===== src/rtl/alu_arbiter.sv =====
// alu_arbiter: round-robin two-port arbiter and sequencer
// for the shared 16-bit combinational ALU.
module alu_arbiter #(
  parameter int DATA_W = 16,
  parameter int OP_W   = 3
) (
  input  logic              clk,
  input  logic              reset,
  input  logic              req0_valid,
  output logic              req0_ready,
  input  logic [DATA_W-1:0] req0_a,
  input  logic [DATA_W-1:0] req0_b,
  input  logic [OP_W-1:0]   req0_op,
  input  logic              req1_valid,
  output logic              req1_ready,
  input  logic [DATA_W-1:0] req1_a,
  input  logic [DATA_W-1:0] req1_b,
  input  logic [OP_W-1:0]   req1_op,
  output logic              rsp0_valid,
  input  logic              rsp0_ready,
  output logic              rsp1_valid,
  input  logic              rsp1_ready,
  output logic [DATA_W-1:0] rsp_result,
  output logic              rsp_zero,
  output logic [DATA_W-1:0] alu_a,
  output logic [DATA_W-1:0] alu_b,
  output logic [OP_W-1:0]   alu_op,
  input  logic [DATA_W-1:0] alu_result,
  input  logic              alu_zero
);

  typedef enum logic [1:0] {
    IDLE  = 2'd0,
    ISSUE = 2'd1,
    RESP  = 2'd2
  } state_t;

  state_t              r_state;
  logic                r_last;
  logic                r_owner;
  logic                r_rsp_valid;
  logic [DATA_W-1:0]   r_a;
  logic [DATA_W-1:0]   r_b;
  logic [OP_W-1:0]     r_op;
  logic [DATA_W-1:0]   r_result;
  logic                r_zero;

  logic                w_idle;
  logic                w_gnt_vld;
  logic                w_gnt_id;
  logic                w_rsp_rdy;
  logic [DATA_W-1:0]   w_a;
  logic [DATA_W-1:0]   w_b;
  logic [OP_W-1:0]     w_op;

  // On a tie the requester that did not win last time gets the grant.
  always_comb begin
    w_gnt_vld = req0_valid | req1_valid;
    w_gnt_id  = 1'b0;
    if (req0_valid && req1_valid) begin
      w_gnt_id = ~r_last;
    end else if (req1_valid) begin
      w_gnt_id = 1'b1;
    end
  end

  assign w_idle    = (r_state == IDLE) & ~reset;
  assign w_a       = w_gnt_id ? req1_a  : req0_a;
  assign w_b       = w_gnt_id ? req1_b  : req0_b;
  assign w_op      = w_gnt_id ? req1_op : req0_op;
  assign w_rsp_rdy = r_owner ? rsp1_ready : rsp0_ready;

  assign req0_ready = w_idle & w_gnt_vld & ~w_gnt_id;
  assign req1_ready = w_idle & w_gnt_vld &  w_gnt_id;

  assign rsp0_valid = r_rsp_valid & ~r_owner & ~reset;
  assign rsp1_valid = r_rsp_valid &  r_owner & ~reset;
  assign rsp_result = r_result;
  assign rsp_zero   = r_zero;

  assign alu_a  = r_a;
  assign alu_b  = r_b;
  assign alu_op = r_op;

  always_ff @(posedge clk) begin
    if (reset) begin
      r_state     <= IDLE;
      r_last      <= 1'b1;
      r_owner     <= 1'b0;
      r_rsp_valid <= 1'b0;
      r_a         <= '0;
      r_b         <= '0;
      r_op        <= '0;
      r_result    <= '0;
      r_zero      <= 1'b0;
    end else begin
      unique case (r_state)
        IDLE: begin
          if (w_gnt_vld) begin
            r_a     <= w_a;
            r_b     <= w_b;
            r_op    <= w_op;
            r_owner <= w_gnt_id;
            r_last  <= w_gnt_id;
            r_state <= ISSUE;
          end
        end
        ISSUE: begin
          r_result    <= alu_result;
          r_zero      <= alu_zero;
          r_rsp_valid <= 1'b1;
          r_state     <= RESP;
        end
        RESP: begin
          if (w_rsp_rdy) begin
            r_rsp_valid <= 1'b0;
            r_state     <= IDLE;
          end
        end
        default: begin
          r_rsp_valid <= 1'b0;
          r_state     <= IDLE;
        end
      endcase
    end
  end

endmodule


===== config.mk =====
export PLATFORM = ihp-sg13g2
export DESIGN_NAME = alu_arbiter
export DESIGN_NICKNAME = d
export VERILOG_FILES = /design/src/rtl/alu_arbiter.sv
export SDC_FILE = /design/constraint.sdc
export NUM_CORES = 1
export LEC_CHECK = 0
export ABC_AREA = 1
export BUFFER_PORTS_ARGS = -buffer_cell sg13g2_buf_2
export CORE_MARGIN = 30
export CORE_UTILIZATION = 53
export DETAILED_ROUTE_END_ITERATION = 8
export PLACE_DENSITY = 0.88
export SETUP_SLACK_MARGIN = 0.15
export SLEW_MARGIN = 20
export SYNTH_ARGS = -nofsm -noshare
export SYNTH_HDL_FRONTEND = slang
export SYNTH_SLANG_ARGS = --single-unit

===== constraint.sdc =====
create_clock -name clk -period 2.2 [get_ports clk]
set_clock_uncertainty 0.15 [all_clocks]
set_input_delay 0.11 -clock clk [delete_from_list [all_inputs] [get_ports clk]]
set_output_delay 0.11 -clock clk [all_outputs]
set_load 0.01 [all_outputs]

---- After elaboration in Yosys (flattened, before gate mapping) ----
Index checks and enable logic that the tools add are counted.
word-level totals
  flip-flop bits (word level) ............. 57
  output and inout port bits .............. 56
  logic and storage cells ................. 43
  input port bits ......................... 93
cells by class
  mux-type cells .......................... 11
  bitwise gates (word level) .............. 14
  eq/ne operators ......................... 4
  reduce and logical (&&, ||, !) cells .... 5
operator list
  operator            number
  $mux 16             2
  $and 1x1->1         8
  $pmux 2 s3          1
  $reduce_and 2->1    3
  $not 1->1           5
  $mux 1              4
  $mux 2              2
  $ne 2x2->1 const B  2
  $mux 3              1
  $pmux 1 s3          1
  $eq 2x1->1 const B  1
  $eq 2x2->1 const B  1
  $logic_not 2->1     1
  $logic_and 1x1->1   1
  $or 1x1->1          1

---- Depth between registers and ports, before layout ----
Gate-level depths: netlist (run 1).
  word-level depth ........................ 4
  gate-level depth with buffers ........... 8
  depth with buffers taken out ............ 6

---- Worst setup path before layout (run 1) ----
OpenSTA, ideal clock, no wires.
  path kind ............................... reg-to-output
  start ................................... register r_state[1]
  end ..................................... output port req1_ready
  arrival time ............................ 0.724 ns
  path buffers ............................ 1
  setup slack ............................. 1.216 ns
  stages on the path, launching flop included .. 7
  data required time ...................... 1.940 ns
  cell sequence ........................... dfrbpq_1 > inv_1 > nand2_2 > nor2_2 > buf_2 > nand2_1 > nor2_1
on the way
  longest elaborated chain between the ends .. 4
RTL lines
  what                       line  source
  start: declaration         38    state_t r_state;
  start signal: assignment   87    r_state <= IDLE;
  start signal: assignment   105   r_state <= ISSUE;
  start signal: assignment   112   r_state <= RESP;
  $logic_not 2->1            67    assign w_idle = (r_state == IDLE) & ~reset;
  $and 1x1->1                67
  $and 1x1->1 (2 in series)  74    assign req1_ready = w_idle & w_gnt_vld & w_gnt_id;
  end: declaration           15    output logic req1_ready,
No other way between the ends.

==> impl_metrics.tcl, run 1 <==
set metrics [dict create \
    status "finished with violations" \
    violations "max-fanout violations" \
    area_growth_pct 68.4 \
    dieWidth_um 161 \
    crit_path_start_kind "input port" \
    arrival_ps 2030 \
    worstSkewPairLatency_ps 330 \
    yosysSeqAreaShare 0.515 \
    htree_levels 4 \
    slowest_stage "nor3_1" \
    antenna_cells 0 \
    drv_fanout 1 \
    ios 149 \
    antenna_left 0 \
    synth_common_cells "nand2_1, dfrbpq_1, inv_1, nand3_1, o21ai_1" \
    grt_max_degree 17 \
    yosysMostFrequentCell "nand2_1" \
    dieArea_um2 26000 \
    routed-wl-metal4_mm 2.80 \
    post_drt_wl_per_cell_um 31.2 \
    grt_pass1_vias 4076 \
    cts.path.max_buffers 2 \
    port_buffers 148 \
    ys_types 19 \
    tap_cells 0 \
    synth_ff_type "dfrbpq_1" \
    min-delay-path-class "input port to flop" \
    cts_setup_buffers 0 \
    grt_pass1_wl_mm 32.1 \
    crit_buf_inv 5 \
    cp_cell_sequence "dlygate4sd3_1 -> buf_2 -> buf_1 -> nor3_1 -> buf_1 -> nand3_1 -> dlygate4sd3_1 -> nand2_1" \
    synth_seq_cells 57 \
    antenna_found_initial 0 \
    clkTransAtPathRegs_ps 30 \
    yosysTopAreaCell "dfrbpq_1" \
    gp_congestion 0.572 \
    worst_slew_pin_slew_ps 475 \
    grt-ovfl-total 0 \
    final_hold_viol_count 0 \
    rsz0062_at_grt "no" \
    rows 26 \
    crit_required_ps 2260 \
    via_per_inst 5.88 \
    synth_top_area_frac 0.515 \
    setup_tns_ps 0 \
    final_layout_size_suffix_gt1_frac 0.240 \
    grt_usage 0.115 \
    setup_viol 0 \
    cts_made_buffers 17 \
    critPathCaptureType "flop" \
    leakage_nw 150 \
    core_area_um2 9910 \
    synthCells 377 \
    post-place-ws_ps 792 \
    syn-cell-area_um2 5430 \
    slew_headroom 0.811 \
    peakVddDrop_mv 5.14 \
    timing.hold.ws_ps 108 \
    slew_violations 0 \
    ys_top_cells_by_area "dfrbpq_1, nand2_1, nand3_1" \
    drc 0 \
    final.min_clock_period_ps 1970 \
    wl_metal2_mm 11.7 \
    cts_tree "done" \
    start_util 0.548 \
    final_net_count 796 \
    via_count 4166 \
    setup.worst_path.class "input port to flop" \
    syn_area_per_cell_um2 14.4 \
    ctsResizeCount 0 \
    synth_warnings 1 \
    maxCapViolations 0 \
    worst_slack_ps 231 \
    finalCritPeriodShare 0.895 \
    cts.sinks 57 \
    crit_fanout 8 \
    critical-path-top-delay-family "buffers and inverters" \
    clockRootBuffer "buf_4" \
    drt_iter0_drc 405 \
    first_pass_iters 4 \
    max_freq_mhz 508 \
    die_height_um 161 \
    hpwl_mm 12.9 \
    metal3_length_mm 7.62 \
    wl_mm 22.1 \
    p_per_area_nw_per_um2 337 \
    crit_path_max_incr_delay_ps 420 \
]
-- metrics by stage --
stage	total power [mW]	instance area [um2]	util	instances
3_5_place_dp	2.00	7180	0.724	590
5_1_grt	3.18	9140	0.923	708
4_1_cts	3.01	9140	0.923	708
6_report	3.08	9140	0.923	708
2_1_floorplan	1.80	5830	-	433
3_3_place_gp	1.99	7180	0.724	590
-- flip-flops by register name, summed over array words and instances (netlist names) --
register and flops:
alu_a 16, rsp_result 16, r_last 1, rsp_zero 1
r_state 2, r_owner 1, alu_op 3, alu_b 16
r_rsp_valid 1
-- layer usage --
layer	GRT usage	part of all wire
Metal2	0.318	0.53
Metal4	0.0273	0.13
Metal5	0	0
Metal3	0.137	0.34
-- kinds of logic (layout without fill, tap and decap cells) --
kind of cell,Yosys count,after routing,synth area share
AOI/OAI and AO/OA,55,55,0.0919
buffers and inverters,69,344,0.0903
DFF,57,57,0.515
other,1,57,0.00134
and+or+nand+nor,195,195,0.302
-- cells in the final DEF, fill, tap and decap left out, types with 3 or more instances in the layout --
cell	count
buf_2	148
nand2_1	96
dlygate4sd3_1	94
dfrbpq_1	57
tiehi	57
inv_1	49
nand3_1	36
o21ai_1	35
buf_1	35
a21oi_1	20
nor2_1	19
nand3b_1	19
nor2b_1	16
buf_8	16
nor3_1	4
nor2_2	3
-- repair_timing --
item	4_1_cts	5_1_grt
hold buffers	94	0
endpoints found under the setup margin	0	0
endpoints found under the hold margin	56	0
-- final timing paths --
kind | start | to | slack [ps] | depth (start not counted)
max | reset | alu_a[0] | 230 | 8
min | req1_valid | alu_a[5] | 110 | 5
max reg2reg | r_state[1] | alu_a[0] | 320 | 7
min reg2reg | alu_b[13] | alu_b[13] | 150 | 2
-- worst register-to-register path, stage delays in order (launching register included) --
cell	delay, ps
dfrbpq_1	220
inv_1	80
nand2_2	70
nor3_1	380
buf_1	270
nand3_1	130
dlygate4sd3_1	420
nand2_1	40
-- where the power goes --
part	internal (mW)	switching, mW	total (mW)
Clock	0.556	0.338	0.895
Sequential	1.54	0.0495	1.59
Combinational	0.302	0.289	0.591
Total	2.40	0.677	3.08
-- layout make-up --
cell class                 count  area, um2
timing repair buffer         277       3130
sequential                    57       2790
inverter                      43        236
tie                           57        414
clock inverter                 7       38.1
fill                         257        766
clock buffer                  17        392
multi-input combinational    250       2140
Power figures use the tool's default switching activity.
==> run 2: changes to the inputs <==
--- a/config.mk
+++ b/config.mk
@@ -10,7 +10,7 @@
 export CORE_MARGIN = 30
 export CORE_UTILIZATION = 53
 export DETAILED_ROUTE_END_ITERATION = 8
-export PLACE_DENSITY = 0.88
+export PLACE_DENSITY = 0.94
 export SETUP_SLACK_MARGIN = 0.15
 export SLEW_MARGIN = 20
 export SYNTH_ARGS = -nofsm -noshare
==> impl_metrics.tcl, run 2 (synthesis results as in run 1) <==
set metrics [dict create \
    status "finished with violations" \
    violations "max-fanout violations" \
    tap_cells 0 \
    arrival_ps 1980 \
    final_hold_viol_count 0 \
    critical-path-top-delay-family "buffers and inverters" \
    grt_pass1_wl_mm 31.4 \
    drt_iter0_drc 283 \
    multi_input_area_um2 2140 \
    dieArea_um2 26000 \
    cts.path.max_buffers 2 \
    grt_pass1_vias 3973 \
    antenna_found_initial 0 \
    wl_mm 21.6 \
    place_area_um2 7190 \
    max_freq_mhz 519 \
    final_common_cell "buf_2" \
    post_drt_wl_per_cell_um 30.5 \
    routed-wl-metal4_mm 2.69 \
    worstSkewPairLatency_ps 330 \
    slew_violations 0 \
    dieWidth_um 161 \
    crit_path_max_incr_delay_ps 380 \
    finalCritPeriodShare 0.876 \
    cp_cell_sequence "dlygate4sd3_1 -> buf_2 -> nand2_1 -> buf_1 -> buf_1 -> buf_1 -> nand3_1 -> nand2_1 -> nor2b_1 -> dlygate4sd3_1 -> nor2_1" \
    setup.worst_path.class "input port to flop" \
    final_net_count 797 \
    first_pass_iters 5 \
    drv_fanout 1 \
    via_per_inst 5.85 \
    metal3_length_mm 7.50 \
    htree_levels 4 \
    rsz0062_at_grt "no" \
    slowest_stage "dlygate4sd3_1" \
    seqCellArea_um2 2790 \
    nFillCells 245 \
    wl_metal2_mm 11.4 \
    clockRootBuffer "buf_4" \
    final_layout_size_suffix_gt1_frac 0.240 \
    grt-ovfl-total 0 \
    crit_path_start_kind "input port" \
    critPathMostFrequentCell "buf_1" \
    gp_congestion 0.574 \
    setup_tns_ps 0 \
    rows 26 \
    final.min_clock_period_ps 1930 \
    cts_tree "done" \
    maxCapViolations 0 \
    grt_usage 0.112 \
    antenna_left 0 \
    cts_made_buffers 17 \
    finalInstanceArea_um2 9140 \
    worst_slew_pin_slew_ps 514 \
    slew_headroom 0.795 \
    crit_buf_inv 6 \
    setup_viol 0 \
    crit_fanout 8 \
    port_buffers 148 \
    leakage_nw 152 \
    critPathCaptureType "flop" \
    core_area_um2 9910 \
    p_per_area_nw_per_um2 336 \
    start_util 0.548 \
    cts.sinks 57 \
    min-delay-path-class "input port to flop" \
    ios 149 \
    peakVddDrop_mv 3.90 \
    via_count 4148 \
    clkTransAtPathRegs_ps 30 \
    area_growth_pct 68.4 \
    crit_required_ps 2250 \
    hpwl_mm 13.1 \
    drc 0 \
    grt_max_degree 17 \
    ctsResizeCount 0 \
    most-common-layout-cells "buf_2, nand2_1, dlygate4sd3_1" \
    die_height_um 161 \
    antenna_cells 0 \
]
[run 2: cell types whose count changed in the layout (fill, tap and decap cells not counted)]
| cell | previous run | this run |
|---|---|---|
| buf_1 | 35 | 37 |
| dlygate4sd3_1 | 94 | 93 |
[run 2: final cells by class]
class,count,share of cell area
Multi-Input combinational cell,250,0.234
Timing Repair Buffer,278,0.342
Clock inverter,7,0.00417
Sequential cell,57,0.306
Inverter,43,0.0258
Clock buffer,17,0.0429
Tie cell,57,0.0453
[run 2: final timing paths]
path / start / endpoint / slack, ps / cells past startpoint
setup / recovery: req0_valid / alu_a[11] / 270 / 11
hold / removal: req1_valid / r_last / 50 / 4
setup reg to reg: r_state[1] / alu_b[13] / 320 / 7
hold reg to reg: alu_a[2] / alu_a[2] / 150 / 2
[run 2: report_power, final]
| part | internal, mW | total [mW] | switching [mW] |
|---|---|---|---|
| Sequential | 1.54 | 1.59 | 0.0469 |
| Clock | 0.556 | 0.895 | 0.339 |
| Combinational | 0.301 | 0.585 | 0.284 |
| Total | 2.40 | 3.07 | 0.670 |
[run 2: per-layer routing]
layer   track usage  vias up  share of wire
Metal5            0        -        0.00051
Metal2        0.315     1972           0.53
Metal4       0.0223        4           0.12
Metal1            -     1848              -
Metal3        0.134      324           0.35
[run 2: repair_timing]
action | CTS | global route
hold buffers | 93 | 0
endpoints found under the hold margin | 57 | 0
setup buffers | 0 | 0
[run 2: worst reg2reg max path: cells and delay by family, from the launching register on]
kind                   cells  stage delay (ps)
AND/OR/NAND/NOR            4              640
buffers and inverters      3              750
flip-flops                 1              220
[run 2: metrics by stage]
step | total power [mW] | util | setup slack, ps | hold slack (ps) | std cells
after detailed placement | 2.01 | 0.726 | 778 | 130 | 592
after floorplan | 1.80 | - | 1220 | 59.0 | 433
after global routing | 3.16 | 0.923 | 209 | 70.4 | 709
after CTS | 3.01 | 0.923 | 424 | 6.97 | 709
after global placement | 1.99 | 0.726 | 853 | 118 | 592
final | 3.07 | 0.923 | 273 | 51.9 | 709
==> run 3: changes to the inputs <==
--- a/config.mk
+++ b/config.mk
@@ -7,10 +7,12 @@
 export LEC_CHECK = 0
 export ABC_AREA = 1
 export BUFFER_PORTS_ARGS = -buffer_cell sg13g2_buf_2
+export CAP_MARGIN = 20
 export CORE_MARGIN = 30
 export CORE_UTILIZATION = 53
 export DETAILED_ROUTE_END_ITERATION = 8
-export PLACE_DENSITY = 0.94
+export GPL_TIMING_DRIVEN = 0
+export PLACE_DENSITY_LB_ADDON = 0.2
 export SETUP_SLACK_MARGIN = 0.15
 export SLEW_MARGIN = 20
 export SYNTH_ARGS = -nofsm -noshare
==> impl_metrics.tcl, run 3 (synthesis results as in run 1) <==
set metrics [dict create \
    die_height_um 161 \
    grt_max_degree 17 \
    slew_violations 0 \
    cts.sinks 57 \
    setup.worst_path.class "input port to flop" \
    drc 0 \
    most-common-layout-cells "buf_2, nand2_1, dlygate4sd3_1" \
    final_hold_viol_count 0 \
    htree_levels 4 \
    crit_required_ps 2250 \
    slowest_stage "dlygate4sd3_1" \
    gp_congestion 0.579 \
    grt_usage 0.119 \
    grt_pass1_vias 4111 \
    post_drt_wl_per_cell_um 31.8 \
    worst_slack_ps 225 \
    cts_made_buffers 17 \
    placedCellCount 607 \
    hpwl_mm 13.3 \
    wl_mm 23.0 \
    tap_cells 0 \
    violations "max-fanout violations" \
    antenna_found_initial 0 \
    cp_cell_sequence "dlygate4sd3_1 -> buf_2 -> buf_2 -> buf_2 -> nand2_1 -> buf_4 -> buf_4 -> buf_8 -> buf_2 -> nand2_1 -> nor2b_1 -> dlygate4sd3_1 -> nor2_1" \
    min-delay-path-class "flop to flop" \
    p_per_area_nw_per_um2 335 \
    post-place-ws_ps 548 \
    first_pass_iters 4 \
    grt_pass1_wl_mm 33.4 \
    maxCapViolations 0 \
    clkTransAtPathRegs_ps 30 \
    final_common_cell "buf_2" \
    status "finished with violations" \
    leakage_nw 150 \
    ios 149 \
    via_count 4252 \
    critPathCaptureType "flop" \
    finalNonFillerCells 724 \
    via_per_inst 5.87 \
    nFillCells 202 \
    area_growth_pct 71.8 \
    core_area_um2 9910 \
    worstSkewPairLatency_ps 340 \
    cts_tree "done" \
    multi_input_area_um2 2140 \
    port_buffers 147 \
    final.min_clock_period_ps 1980 \
    seqCellArea_um2 2790 \
    critical-path-top-delay-family "buffers and inverters" \
    dieWidth_um 161 \
    dieArea_um2 26000 \
    crit_fanout 8 \
    critPathMostFrequentCell "buf_2" \
    final_net_count 812 \
    max_freq_mhz 506 \
    cts.path.max_buffers 2 \
    finalCritPeriodShare 0.898 \
    grt-ovfl-total 0 \
    antenna_left 0 \
    crit_path_max_incr_delay_ps 390 \
    start_util 0.548 \
    worst_slew_pin_slew_ps 207 \
    drt_iter0_drc 391 \
    rows 26 \
    clockRootBuffer "buf_4" \
    rsz0062_at_grt "no" \
    crit_path_start_kind "input port" \
    final_layout_size_suffix_gt1_frac 0.260 \
    slew_headroom 0.917 \
    drv_fanout 1 \
    crit_buf_inv 9 \
    antenna_cells 0 \
    setup_tns_ps 0 \
    setup_viol 0 \
    arrival_ps 2030 \
    peakVddDrop_mv 6.02 \
]
==> run 3: cell types whose count changed in the layout (fill, tap and decap cells not counted) <==
cell	before	now
buf_1	37	34
buf_2	148	161
buf_4	1	4
buf_8	16	18
==> run 3: path summary, 6_finish.rpt <==
path	startpoint	to	slack (ps)	cells past startpoint
hold reg to reg	alu_b[12]	alu_b[12]	150	2
hold / removal	alu_b[12]	alu_b[12]	150	2
setup reg to reg	r_last	alu_a[14]	250	12
setup / recovery	req1_valid	alu_a[14]	220	13
==> run 3: worst reg2reg max path, stage delays in order (launching register included) <==
cell and delay [ps]:
dfrbpq_1 190, nand2_1 60, buf_2 90, buf_2 130
nand2_1 70, buf_4 110, buf_4 130, buf_8 90
buf_2 130, nand2_1 100, nor2b_1 90, dlygate4sd3_1 390
nor2_1 80
==> run 3: timing repair <==
action,CTS,global route
setup endpoints to repair,0,25
resized for setup,0,6
hold buffers,93,0
setup buffers,0,0
hold endpoints to repair,57,0
==> run 3: routing by layer <==
layer / GRT usage / wire length, um / vias to the layer above
Metal4: 0.0213 / 2660 / 6
Metal2: 0.321 / 11700 / 2020
Metal5: 0 / 5 / -
Metal1: - / - / 1877
Metal3: 0.157 / 8690 / 349
==> run 3: stage by stage <==
step | hold WS, ps | power, mW | util | area (um2)
3_5_place_dp | 83.3 | 2.03 | 0.743 | 7360
3_3_place_gp | 124 | 1.99 | 0.723 | 7170
5_1_grt | 152 | 3.21 | 0.941 | 9330
2_1_floorplan | 59.0 | 1.80 | - | 5830
4_1_cts | 144 | 3.03 | 0.940 | 9310
6_report | 152 | 3.12 | 0.941 | 9330
==> run 3: cell type report <==
type,instances,area share
buffer,26,0.0272
tie,57,0.0444
clock buffer,17,0.0420
timing repair buffer,267,0.328
clock inverter,7,0.00409
inverter,43,0.0253
sequential,57,0.299
multi-input combinational,250,0.229
==> run 3: power by group <==
part           switching [mW]  internal, mW
Clock                   0.349         0.557
Sequential             0.0462          1.54
Combinational           0.307         0.318
